### src/rtl/saph_fpi_pkg.sv
// Shared types and widths for the shader-core FPU interface (saph_fpi_*).
package saph_fpi_pkg;

  localparam int FPI_DATA_W  = 32;
  localparam int FPI_RD_W    = 5;
  localparam int FPI_OP_W    = 4;
  localparam int FPI_FLAGS_W = 5;

  typedef enum logic [FPI_OP_W-1:0] {
    FPI_ADD  = 4'd0,
    FPI_SUB  = 4'd1,
    FPI_MUL  = 4'd2,
    FPI_DIV  = 4'd3,
    FPI_MIN  = 4'd4,
    FPI_MAX  = 4'd5,
    FPI_SQRT = 4'd6,
    FPI_CMP  = 4'd7
  } fpi_op_t;

  // IEEE exception flags, MSB first: invalid, div-by-zero, overflow, underflow, inexact.
  typedef struct packed {
    logic nv;
    logic dz;
    logic of;
    logic uf;
    logic nx;
  } fpi_flags_t;

endpackage

### src/rtl/saph_fpi_rob.sv
// Tag-indexed reorder buffer: allocates tags in order, completes them out of order,
// and presents the oldest slot for in-order retirement.
module saph_fpi_rob
  import saph_fpi_pkg::*;
#(
  parameter int depth = 4,
  parameter int tag_w = 2
) (
  input  logic                  clk,
  input  logic                  rst_n,
  input  logic                  i_alloc,
  input  logic [FPI_RD_W-1:0]   i_alloc_rd,
  output logic [tag_w-1:0]      o_alloc_tag,
  input  logic                  i_comp,
  input  logic [tag_w-1:0]      i_comp_tag,
  input  logic [FPI_DATA_W-1:0] i_comp_data,
  input  fpi_flags_t            i_comp_flags,
  output logic                  o_comp_ok,
  input  logic                  i_retire,
  output logic                  o_head_valid,
  output logic [FPI_RD_W-1:0]   o_head_rd,
  output logic [FPI_DATA_W-1:0] o_head_data,
  output fpi_flags_t            o_head_flags,
  output logic                  o_full,
  output logic                  o_empty
);

  localparam int CNT_W = tag_w + 1;

  logic [depth-1:0]      r_busy;
  logic [depth-1:0]      r_done;
  logic [tag_w-1:0]      r_head;
  logic [tag_w-1:0]      r_tail;
  logic [CNT_W-1:0]      r_count;
  logic [FPI_RD_W-1:0]   r_rd    [depth];
  logic [FPI_DATA_W-1:0] r_data  [depth];
  fpi_flags_t            r_flags [depth];

  logic w_comp_accept;

  assign o_alloc_tag   = r_tail;
  assign o_comp_ok     = r_busy[i_comp_tag] & ~r_done[i_comp_tag];
  assign w_comp_accept = i_comp & o_comp_ok;
  assign o_head_valid  = r_busy[r_head] & r_done[r_head];
  assign o_head_rd     = r_rd[r_head];
  assign o_head_data   = r_data[r_head];
  assign o_head_flags  = r_flags[r_head];
  assign o_full        = (r_count == CNT_W'(depth));
  assign o_empty       = (r_count == '0);

  // Alloc hits the tail, retire the head: they only share a slot when empty or full,
  // where one of them is blocked, so the per-bit updates below never collide.
  // NOTE: sequential state uses non-blocking (<=) so every flop samples pre-edge values.
  always_ff @(posedge clk or negedge rst_n) begin
    if (!rst_n) begin
      r_busy  <= '0;
      r_done  <= '0;
      r_head  <= '0;
      r_tail  <= '0;
      r_count <= '0;
    end else begin
      if (i_alloc) begin
        r_busy[r_tail] <= 1'b1;
        r_done[r_tail] <= 1'b0;
        r_tail         <= r_tail + 1'b1;
      end
      if (w_comp_accept) begin
        r_done[i_comp_tag] <= 1'b1;
      end
      if (i_retire) begin
        r_busy[r_head] <= 1'b0;
        r_head         <= r_head + 1'b1;
      end
      r_count <= r_count + CNT_W'(i_alloc) - CNT_W'(i_retire);
    end
  end

  // NOTE: payload arrays carry no reset; busy/done qualify every read of them.
  always_ff @(posedge clk) begin
    if (i_alloc) begin
      r_rd[r_tail] <= i_alloc_rd;
    end
    if (w_comp_accept) begin
      r_data[i_comp_tag]  <= i_comp_data;
      r_flags[i_comp_tag] <= i_comp_flags;
    end
  end

endmodule

### src/rtl/saph_fpi_requester.sv
// FPU-interface requester: issues tagged FP ops, reorders results, retires in program order.
// Optional sticky accrued-flags register enabled by `SAPH_FPI_REQ_FFLAGS_EN.
module saph_fpi_requester
  import saph_fpi_pkg::*;
#(
  parameter int depth = 4,
  parameter int tag_w = 2
) (
  input  logic                  clk,
  input  logic                  rst_n,
  input  logic                  in_valid,
  output logic                  in_ready,
  input  fpi_op_t               in_op,
  input  logic [FPI_DATA_W-1:0] in_a,
  input  logic [FPI_DATA_W-1:0] in_b,
  input  logic [FPI_RD_W-1:0]   in_rd,
  output logic                  fpi_req_valid,
  input  logic                  fpi_req_ready,
  output fpi_op_t               fpi_req_op,
  output logic [FPI_DATA_W-1:0] fpi_req_a,
  output logic [FPI_DATA_W-1:0] fpi_req_b,
  output logic [tag_w-1:0]      fpi_req_tag,
  input  logic                  fpi_resp_valid,
  input  logic [tag_w-1:0]      fpi_resp_tag,
  input  logic [FPI_DATA_W-1:0] fpi_resp_data,
  input  fpi_flags_t            fpi_resp_flags,
  output logic                  wb_valid,
  input  logic                  wb_ready,
  output logic [FPI_RD_W-1:0]   wb_rd,
  output logic [FPI_DATA_W-1:0] wb_data,
  output fpi_flags_t            wb_flags,
  output logic                  idle,
  output logic                  proto_err,
  output fpi_flags_t            fflags,
  input  logic                  fflags_clr
);

  logic w_full;
  logic w_empty;
  logic w_issue;
  logic w_retire;
  logic w_comp_ok;
  logic r_proto_err;

  // Requests are held off while reset is asserted so nothing escapes to the FPU
  // during the reset window even though the issue stage may still be presenting an op.
  assign fpi_req_valid = in_valid & ~w_full & rst_n;
  assign in_ready      = fpi_req_ready & ~w_full & rst_n;
  assign fpi_req_op    = in_op;
  assign fpi_req_a     = in_a;
  assign fpi_req_b     = in_b;
  assign w_issue       = in_valid & in_ready;
  assign w_retire      = wb_valid & wb_ready;
  assign idle          = w_empty;
  assign proto_err     = r_proto_err;

  saph_fpi_rob #(
    .depth (depth),
    .tag_w (tag_w)
  ) u_rob (
    .clk          (clk),
    .rst_n        (rst_n),
    .i_alloc      (w_issue),
    .i_alloc_rd   (in_rd),
    .o_alloc_tag  (fpi_req_tag),
    .i_comp       (fpi_resp_valid),
    .i_comp_tag   (fpi_resp_tag),
    .i_comp_data  (fpi_resp_data),
    .i_comp_flags (fpi_resp_flags),
    .o_comp_ok    (w_comp_ok),
    .i_retire     (w_retire),
    .o_head_valid (wb_valid),
    .o_head_rd    (wb_rd),
    .o_head_data  (wb_data),
    .o_head_flags (wb_flags),
    .o_full       (w_full),
    .o_empty      (w_empty)
  );

  // A response to an idle or already-completed slot is dropped and flagged until reset.
  always_ff @(posedge clk or negedge rst_n) begin
    if (!rst_n) begin
      r_proto_err <= 1'b0;
    end else if (fpi_resp_valid && !w_comp_ok) begin
      r_proto_err <= 1'b1;
    end
  end

`ifdef SAPH_FPI_REQ_FFLAGS_EN
  fpi_flags_t r_fflags;

  // A clear coinciding with a retire keeps that retire's flags.
  always_ff @(posedge clk or negedge rst_n) begin
    if (!rst_n) begin
      r_fflags <= '0;
    end else if (fflags_clr) begin
      r_fflags <= w_retire ? wb_flags : '0;
    end else if (w_retire) begin
      r_fflags <= r_fflags | wb_flags;
    end
  end

  assign fflags = r_fflags;
`else
  logic w_unused_fflags_clr;

  assign w_unused_fflags_clr = fflags_clr;
  assign fflags              = '0;
`endif

endmodule

### config.mk
export PLATFORM = asap7
export DESIGN_NAME = saph_fpi_requester
export DESIGN_NICKNAME = d
export VERILOG_FILES = /design/src/rtl/saph_fpi_pkg.sv /design/src/rtl/saph_fpi_rob.sv /design/src/rtl/saph_fpi_requester.sv
export SDC_FILE = /design/constraint.sdc
export NUM_CORES = 1
export LEC_CHECK = 0
export BUFFER_PORTS_ARGS = -buffer_cell BUFx2_ASAP7_75t_R
export CORE_ASPECT_RATIO = 0.8
export CORE_MARGIN = 1
export CORE_UTILIZATION = 30
export CORNER = WC
export DETAILED_ROUTE_END_ITERATION = 7
export HOLD_SLACK_MARGIN = 15.0
export SYNTH_ARGS = -nofsm -noshare
export SYNTH_HDL_FRONTEND = slang
export SYNTH_SLANG_ARGS = --single-unit
### constraint.sdc
# times in ps, capacitances in fF
create_clock -name clk -period 830 [get_ports clk]
set_input_delay 166 -clock clk [delete_from_list [all_inputs] [get_ports clk]]
set_output_delay 166 -clock clk [all_outputs]
set_load 2 [all_outputs]
==> impl_metrics.csv, run 1 <==
group,metric,value,unit
synthesis,async_reset_ff_share,8.70,%
setup_path,critPathTopFamily,"buffers and inverters",
synthesis,synth_cells,996,
timing,slew-limit-headroom,23.4,%
clock_network,cts.sinks,184,
clock_network,clk_pin_slew,22,ps
power_and_ir_drop,p_total,1.23,mW
setup_path,timing.rr.start,"u_rob.r_head[0]",
clock_network,clkLatencyLatePin,117,ps
grt,grt_pass1_wl,3.70,mm
floorplanning,pin_count,241,
setup_path,cp_slowest_stage_delay,140,ps
routing,first_pass_iters,3,
cells_and_area,instances_no_fill,1151,
routing,antenna_left,0,
routing,vias_per_cell,6.90,
floorplanning,dieWidth,25,um
power_and_ir_drop,ir_worst_vdd,0.00229,V
clock_network,holdBufCountCts,0,
setup_path,critPathArrivalTime,598,ps
cells_and_area,fillers,1872,
routing,wl_per_cell,2.09,um
timing,timing.final.ws_setup,66.5,ps
timing,timing.hold.ws,66.1,ps
cells_and_area,drive_gt1_share,28.2,%
clock_network,cts_resized,0,
clock_network,htreeDepth,4,
clock_network,cts_inserted_buffers,17,
worst_hold_path,hold_class,"primary input to async pin",
grt,grtUsageTotal,5.82,%
routing,drt_iter0_drc,142,
routing,drcViolationCount,0,
clock_network,postCtsSetupBuffers,0,
synthesis,ys.flop_type,"DFFHQNx1",
routing,dr_wl_m4,202,um
setup_path,slowest_stage,"DFFASRHQNx1",
cells_and_area,area.growth.synth_to_final,7.08,%
place,dp_cells,1120,
timing,setup_viol_count_final,0,
timing,slew_viol_final,0,
place,dpl.hpwl,1.46,mm
timing,fmaxAchievable,1310,MHz
synthesis,ys_ff_latch,184,
timing,skew,9.56,ps
place,gp_congestion,0.519,
cells_and_area,nNetsFinal,1125,
synthesis,synth_area,127,um^2
power_and_ir_drop,p_per_area,9050,mW/mm^2
setup_path,r2r.worst_path.cells,8,
synthesis,seq_area_frac_synth,43.4,%
run,max_cap_viol_count,0,
grt,overflow,0,
synthesis,synth.distinct_cells,31,
floorplanning,dieArea,510,um^2
routing,highest_layer,"M6",
synthesis,synth_top_area_cell,"DFFHQNx1",
place,dp_slack,202,ps
routing,vias,7939,
clock_network,clockBufferDepth,2,
timing,fin_crit,764,ps
cells_and_area,final-seq-area,55.1,um^2
floorplanning,initial_utilization,30.6,%
grt,grt_pass1_vias,7261,
timing,finalCritPeriodShare,92.0,%
setup_path,critical_path_buf_inv_count,2,
timing,tightest_slew,245,ps
synthesis,ys_top_cells_by_count,"181 x AO21x1, 168 x DFFHQNx1, 127 x NOR2x1",
routing,wl,2.41,mm
outcome,status,"complete, no violations",
timing,tns,0,ps
timing,hold_violations,0,
synthesis,yosys.cell_count.top_type,"AO21x1",
grt,grt_start_max_net_pins,79,
routing,wl_m2,1.07,mm
floorplanning,rows,67,
synthesis,synth_top_area_share,38.6,%
setup_path,r2r_slack,221,ps
cells_and_area,multiInputGateArea,57.4,um^2
place,portBuffers,98,
synthesis,yosysWarningCount,1,
synthesis,avgSynthCellArea,0.127,um^2
floorplanning,core_region_area,415,um^2
setup_path,required,664,ps
setup_path,end_kind,"output pin",
synthesis,ys_top_cells_by_area,"DFFHQNx1 39%, AO21x1 12%, NOR2x1 8.8%, BUFx2 6.3%, NAND2x1 6.0%",
clock_network,cts_tree,"built",
timing,rsz0062_at_grt,"no",
setup_path,worst-setup-path-type,"flip-flop to output pin",
power_and_ir_drop,p_leak,1460,nW
floorplanning,die-height,20.4,um
setup_path,worstPathMaxFanout,78,
setup_path,timing.rr.end,"u_rob.r_count[1]",
routing,route.m3.wl,1.04,mm
setup_path,cp_cell_sequence,"BUFx5, OR2x2, OAI21x1, AO21x1, BUFx2",
cells_and_area,n_antenna_cell,0,
clock_network,cts_root_buf,"BUFx8",
setup_path,crit_path_start_kind,"flip-flop",
[layout by cell type, fill, tap and decap left out, drive strengths merged]
| cell type | n |
|---|---|
| TIELO | 5 |
| BUF | 132 |
| TIEHI | 16 |
| OA21 | 41 |
| OA22 | 2 |
| NOR2 | 127 |
| AO22 | 1 |
| XOR2 | 1 |
| AND2 | 9 |
| XNOR2 | 6 |
| OA211 | 42 |
| AO21 | 181 |
| NAND2 | 87 |
| AO32 | 1 |
| AND3 | 14 |
| INV | 73 |
| OAI21 | 42 |
| FA | 1 |
| OR4 | 1 |
| OR3 | 6 |
| OR2 | 41 |
| DFFHQN | 168 |
| AND4 | 4 |
| DFFASRHQN | 16 |
[per-layer routing]
metal	GRT usage [%]	vias up
M7	0	-
M6	0.495	0
M5	1.63	56
M4	2.49	144
M3	10.4	332
M2	13.9	4236
M1	-	3171
[cells by family after synthesis]
logic type | synth area share, %
XOR/XNOR | 0.907
flip-flops | 43.4
AND/OR/NAND/NOR | 20.3
AO/OA/AOI/OAI | 23.9
buffers and inverters | 11.3
other | 0.0689
adder cells (fa/ha/maj) | 0.161
[flip-flops by register name, indices dropped and copies added (netlist names)]
signal             cells
u_rob.r_head           2
u_rob.o_alloc_tag      2
u_rob.r_flags         20
proto_err              1
u_rob.r_busy           4
u_rob.r_done           4
u_rob.r_data         128
u_rob.r_count          3
u_rob.r_rd            20
[per-stage QoR]
step                util (%)  area (um^2)
finish                  32.7          136
global route            32.7          136
CTS                     32.7          136
detailed placement      30.9          128
global placement        30.9          128
floorplan                  -          128
[power breakdown]
group          internal (mW)  switching, mW  leakage [nW]  total (mW)
Sequential             0.402         0.0800           577       0.483
Combinational          0.289          0.231           726       0.521
Clock                  0.142         0.0850           159       0.227
[worst max-delay path by stage]
stage | from | end | slack [ps] | depth (start not counted)
CTS | u_rob.r_head[0] | wb_data[15] | 72 | 5
detailed placement | u_rob.r_head[0] | wb_data[15] | 202 | 5
global placement | u_rob.r_head[0] | wb_data[15] | 201 | 5
global route | u_rob.r_head[0] | wb_data[15] | 43 | 5
floorplan | u_rob.r_head[0] | wb_data[11] | 338 | 6
finish | u_rob.r_head[0] | wb_data[15] | 66 | 5
[worst register-to-register path, stage delays in order, from the launching register on]
cell and delay [ps]:
DFFASRHQNx1 142, BUFx3 101, OR3x1 77, OAI21x1 19
AO22x2 68, XNOR2x1 48, NOR2x1 30, FAx1 72
INVx1 20
[area by class of cell]
cell class,instances,share of cell area (%)
tie,21,0.676
multi-input combinational,607,42.3
clock buffer,23,5.02
timing repair buffer,109,6.07
tap,134,2.87
clock inverter,8,0.483
inverter,65,2.13
sequential,184,40.5
Power figures use the tool's default switching activity.
==> run 2: changes to the inputs <==
--- a/config.mk
+++ b/config.mk
@@ -12,6 +12,7 @@
 export CORNER = WC
 export DETAILED_ROUTE_END_ITERATION = 7
 export HOLD_SLACK_MARGIN = 15.0
+export PLACE_DENSITY = 0.61
 export SYNTH_ARGS = -nofsm -noshare
 export SYNTH_HDL_FRONTEND = slang
 export SYNTH_SLANG_ARGS = --single-unit
==> impl_metrics.csv, run 2 (synthesis results as in run 1) <==
group,metric,value,unit
clock_network,cts.sinks,184,
setup_path,cp_slowest_stage_delay,114,ps
floorplanning,initial_utilization,30.6,%
grt,grtUsageTotal,5.85,%
setup_path,crit_path_start_kind,"flip-flop",
routing,first_pass_iters,3,
cells_and_area,fin_area,136,um^2
place,gp_congestion,0.528,
power_and_ir_drop,p_per_area,9020,mW/mm^2
timing,timing.final.ws_setup,114,ps
setup_path,cpMostUsedCell,"BUFx2",
timing,slew-limit-headroom,22.7,%
cells_and_area,nNetsFinal,1127,
clock_network,cts_tree,"built",
floorplanning,dieArea,510,um^2
timing,skew,16.1,ps
floorplanning,dieWidth,25,um
clock_network,cts_root_buf,"BUFx8",
cells_and_area,regMostFlops,"u_rob.r_data",
cells_and_area,area.growth.synth_to_final,7.45,%
clock_network,htreeDepth,4,
run,max_cap_viol_count,0,
cells_and_area,fillers,1862,
clock_network,cts_inserted_buffers,17,
cells_and_area,instances_no_fill,1154,
routing,drcViolationCount,0,
grt,grt_pass1_vias,7335,
setup_path,critPathArrivalTime,550,ps
cells_and_area,largest_reg_flops,128,
timing,fmaxAchievable,1400,MHz
clock_network,clk_pin_slew,22,ps
timing,hold_violations,0,
place,dpl.hpwl,1.46,mm
setup_path,end_kind,"output pin",
clock_network,postCtsSetupBuffers,0,
place,dp_cells,1122,
cells_and_area,drive_gt1_share,28.5,%
cells_and_area,n_antenna_cell,0,
clock_network,clockBufferDepth,2,
cells_and_area,layout_commonest_cell,"AO21x1",
routing,wl_per_cell,2.07,um
floorplanning,die-height,20.4,um
setup_path,worstPathMaxFanout,32,
power_and_ir_drop,p_leak,1460,nW
power_and_ir_drop,p_total,1.23,mW
floorplanning,rows,67,
routing,wl,2.39,mm
setup_path,worst-setup-path-type,"flip-flop to output pin",
setup_path,slowest_stage,"DFFASRHQNx1",
clock_network,holdBufCountCts,0,
setup_path,cp_cell_sequence,"INVx3, BUFx2, OAI21x1, AO21x1, BUFx2",
timing,slew_viol_final,0,
grt,grt_pass1_wl,3.74,mm
place,place_area,129,um^2
floorplanning,core_region_area,415,um^2
timing,rsz0062_at_grt,"no",
grt,grt_start_max_net_pins,98,
clock_network,cts_resized,0,
place,dp_slack,242,ps
timing,tightest_slew,247,ps
cells_and_area,final_cell_mix,"181 x AO21x1, 168 x DFFHQNx1, 127 x NOR2x1",
setup_path,required,664,ps
routing,drt_iter0_drc,184,
floorplanning,pin_count,241,
outcome,status,"complete, no violations",
worst_hold_path,hold_class,"primary input to async pin",
grt,overflow,0,
cells_and_area,top_regs,"u_rob.r_data (128), u_rob.r_flags (20), u_rob.r_rd (20)",
clock_network,clkLatencyLatePin,123,ps
routing,vias_per_cell,6.76,
setup_path,r2r.worst_path.cells,8,
timing,setup_viol_count_final,0,
timing,tns,0,ps
power_and_ir_drop,ir_worst_vdd,0.00184,V
timing,fin_crit,716,ps
place,portBuffers,98,
routing,vias,7801,
timing,finalCritPeriodShare,86.2,%
routing,antenna_left,0,
-- run 2: path summary, 6_finish.rpt --
path,startpoint,end,slack (ps)
hold / removal,rst_n,u_rob.o_alloc_tag[0],59
setup / recovery,u_rob.r_head[0],wb_data[30],114
max in group asynchronous,rst_n,u_rob.r_done[1],725
hold reg to reg,u_rob.r_done[2],u_rob.r_done[2],89
min in group clk,fpi_resp_valid,proto_err,78
setup reg to reg,u_rob.r_head[0],u_rob.r_count[1],243
-- run 2: critical path: cells and delay by family (launching register included) --
family	cells	cell delay, ps
buffers and inverters	3	247
flip-flops	1	114
AO/OA/AOI/OAI	2	60
-- run 2: power breakdown --
| group | switching (mW) | total (mW) | internal, mW |
|---|---|---|---|
| registers | 0.0783 | 0.481 | 0.402 |
| clock network | 0.0890 | 0.227 | 0.137 |
| logic | 0.233 | 0.523 | 0.289 |
| total | 0.401 | 1.23 | 0.829 |
-- run 2: stage by stage --
stage	hold slack (ps)	util (%)
final	59.1	32.9
after detailed placement	90.9	31.0
after global routing	57.2	32.9
after CTS	63.7	32.9
after floorplan	83.0	-
after global placement	89.4	31.0
-- run 2: metal layers --
| metal | track usage [%] | wire length [um] |
|---|---|---|
| M4 | 2.26 | 185 |
| M5 | 1.84 | 93 |
| M3 | 10.6 | 1040 |
| M7 | 0 | 0 |
| M2 | 13.9 | 1060 |
| M6 | 0.359 | 9 |
-- run 2: final cells by class --
class	instances	area [um^2]	area share, %
clock buffer	23	6.55	4.80
tie	21	0.919	0.673
tap	134	3.91	2.86
timing repair buffer	111	8.31	6.09
inverter	65	2.90	2.13
sequential	184	55.1	40.4
clock inverter	9	1.34	0.983
multi-input combinational	607	57.4	42.1
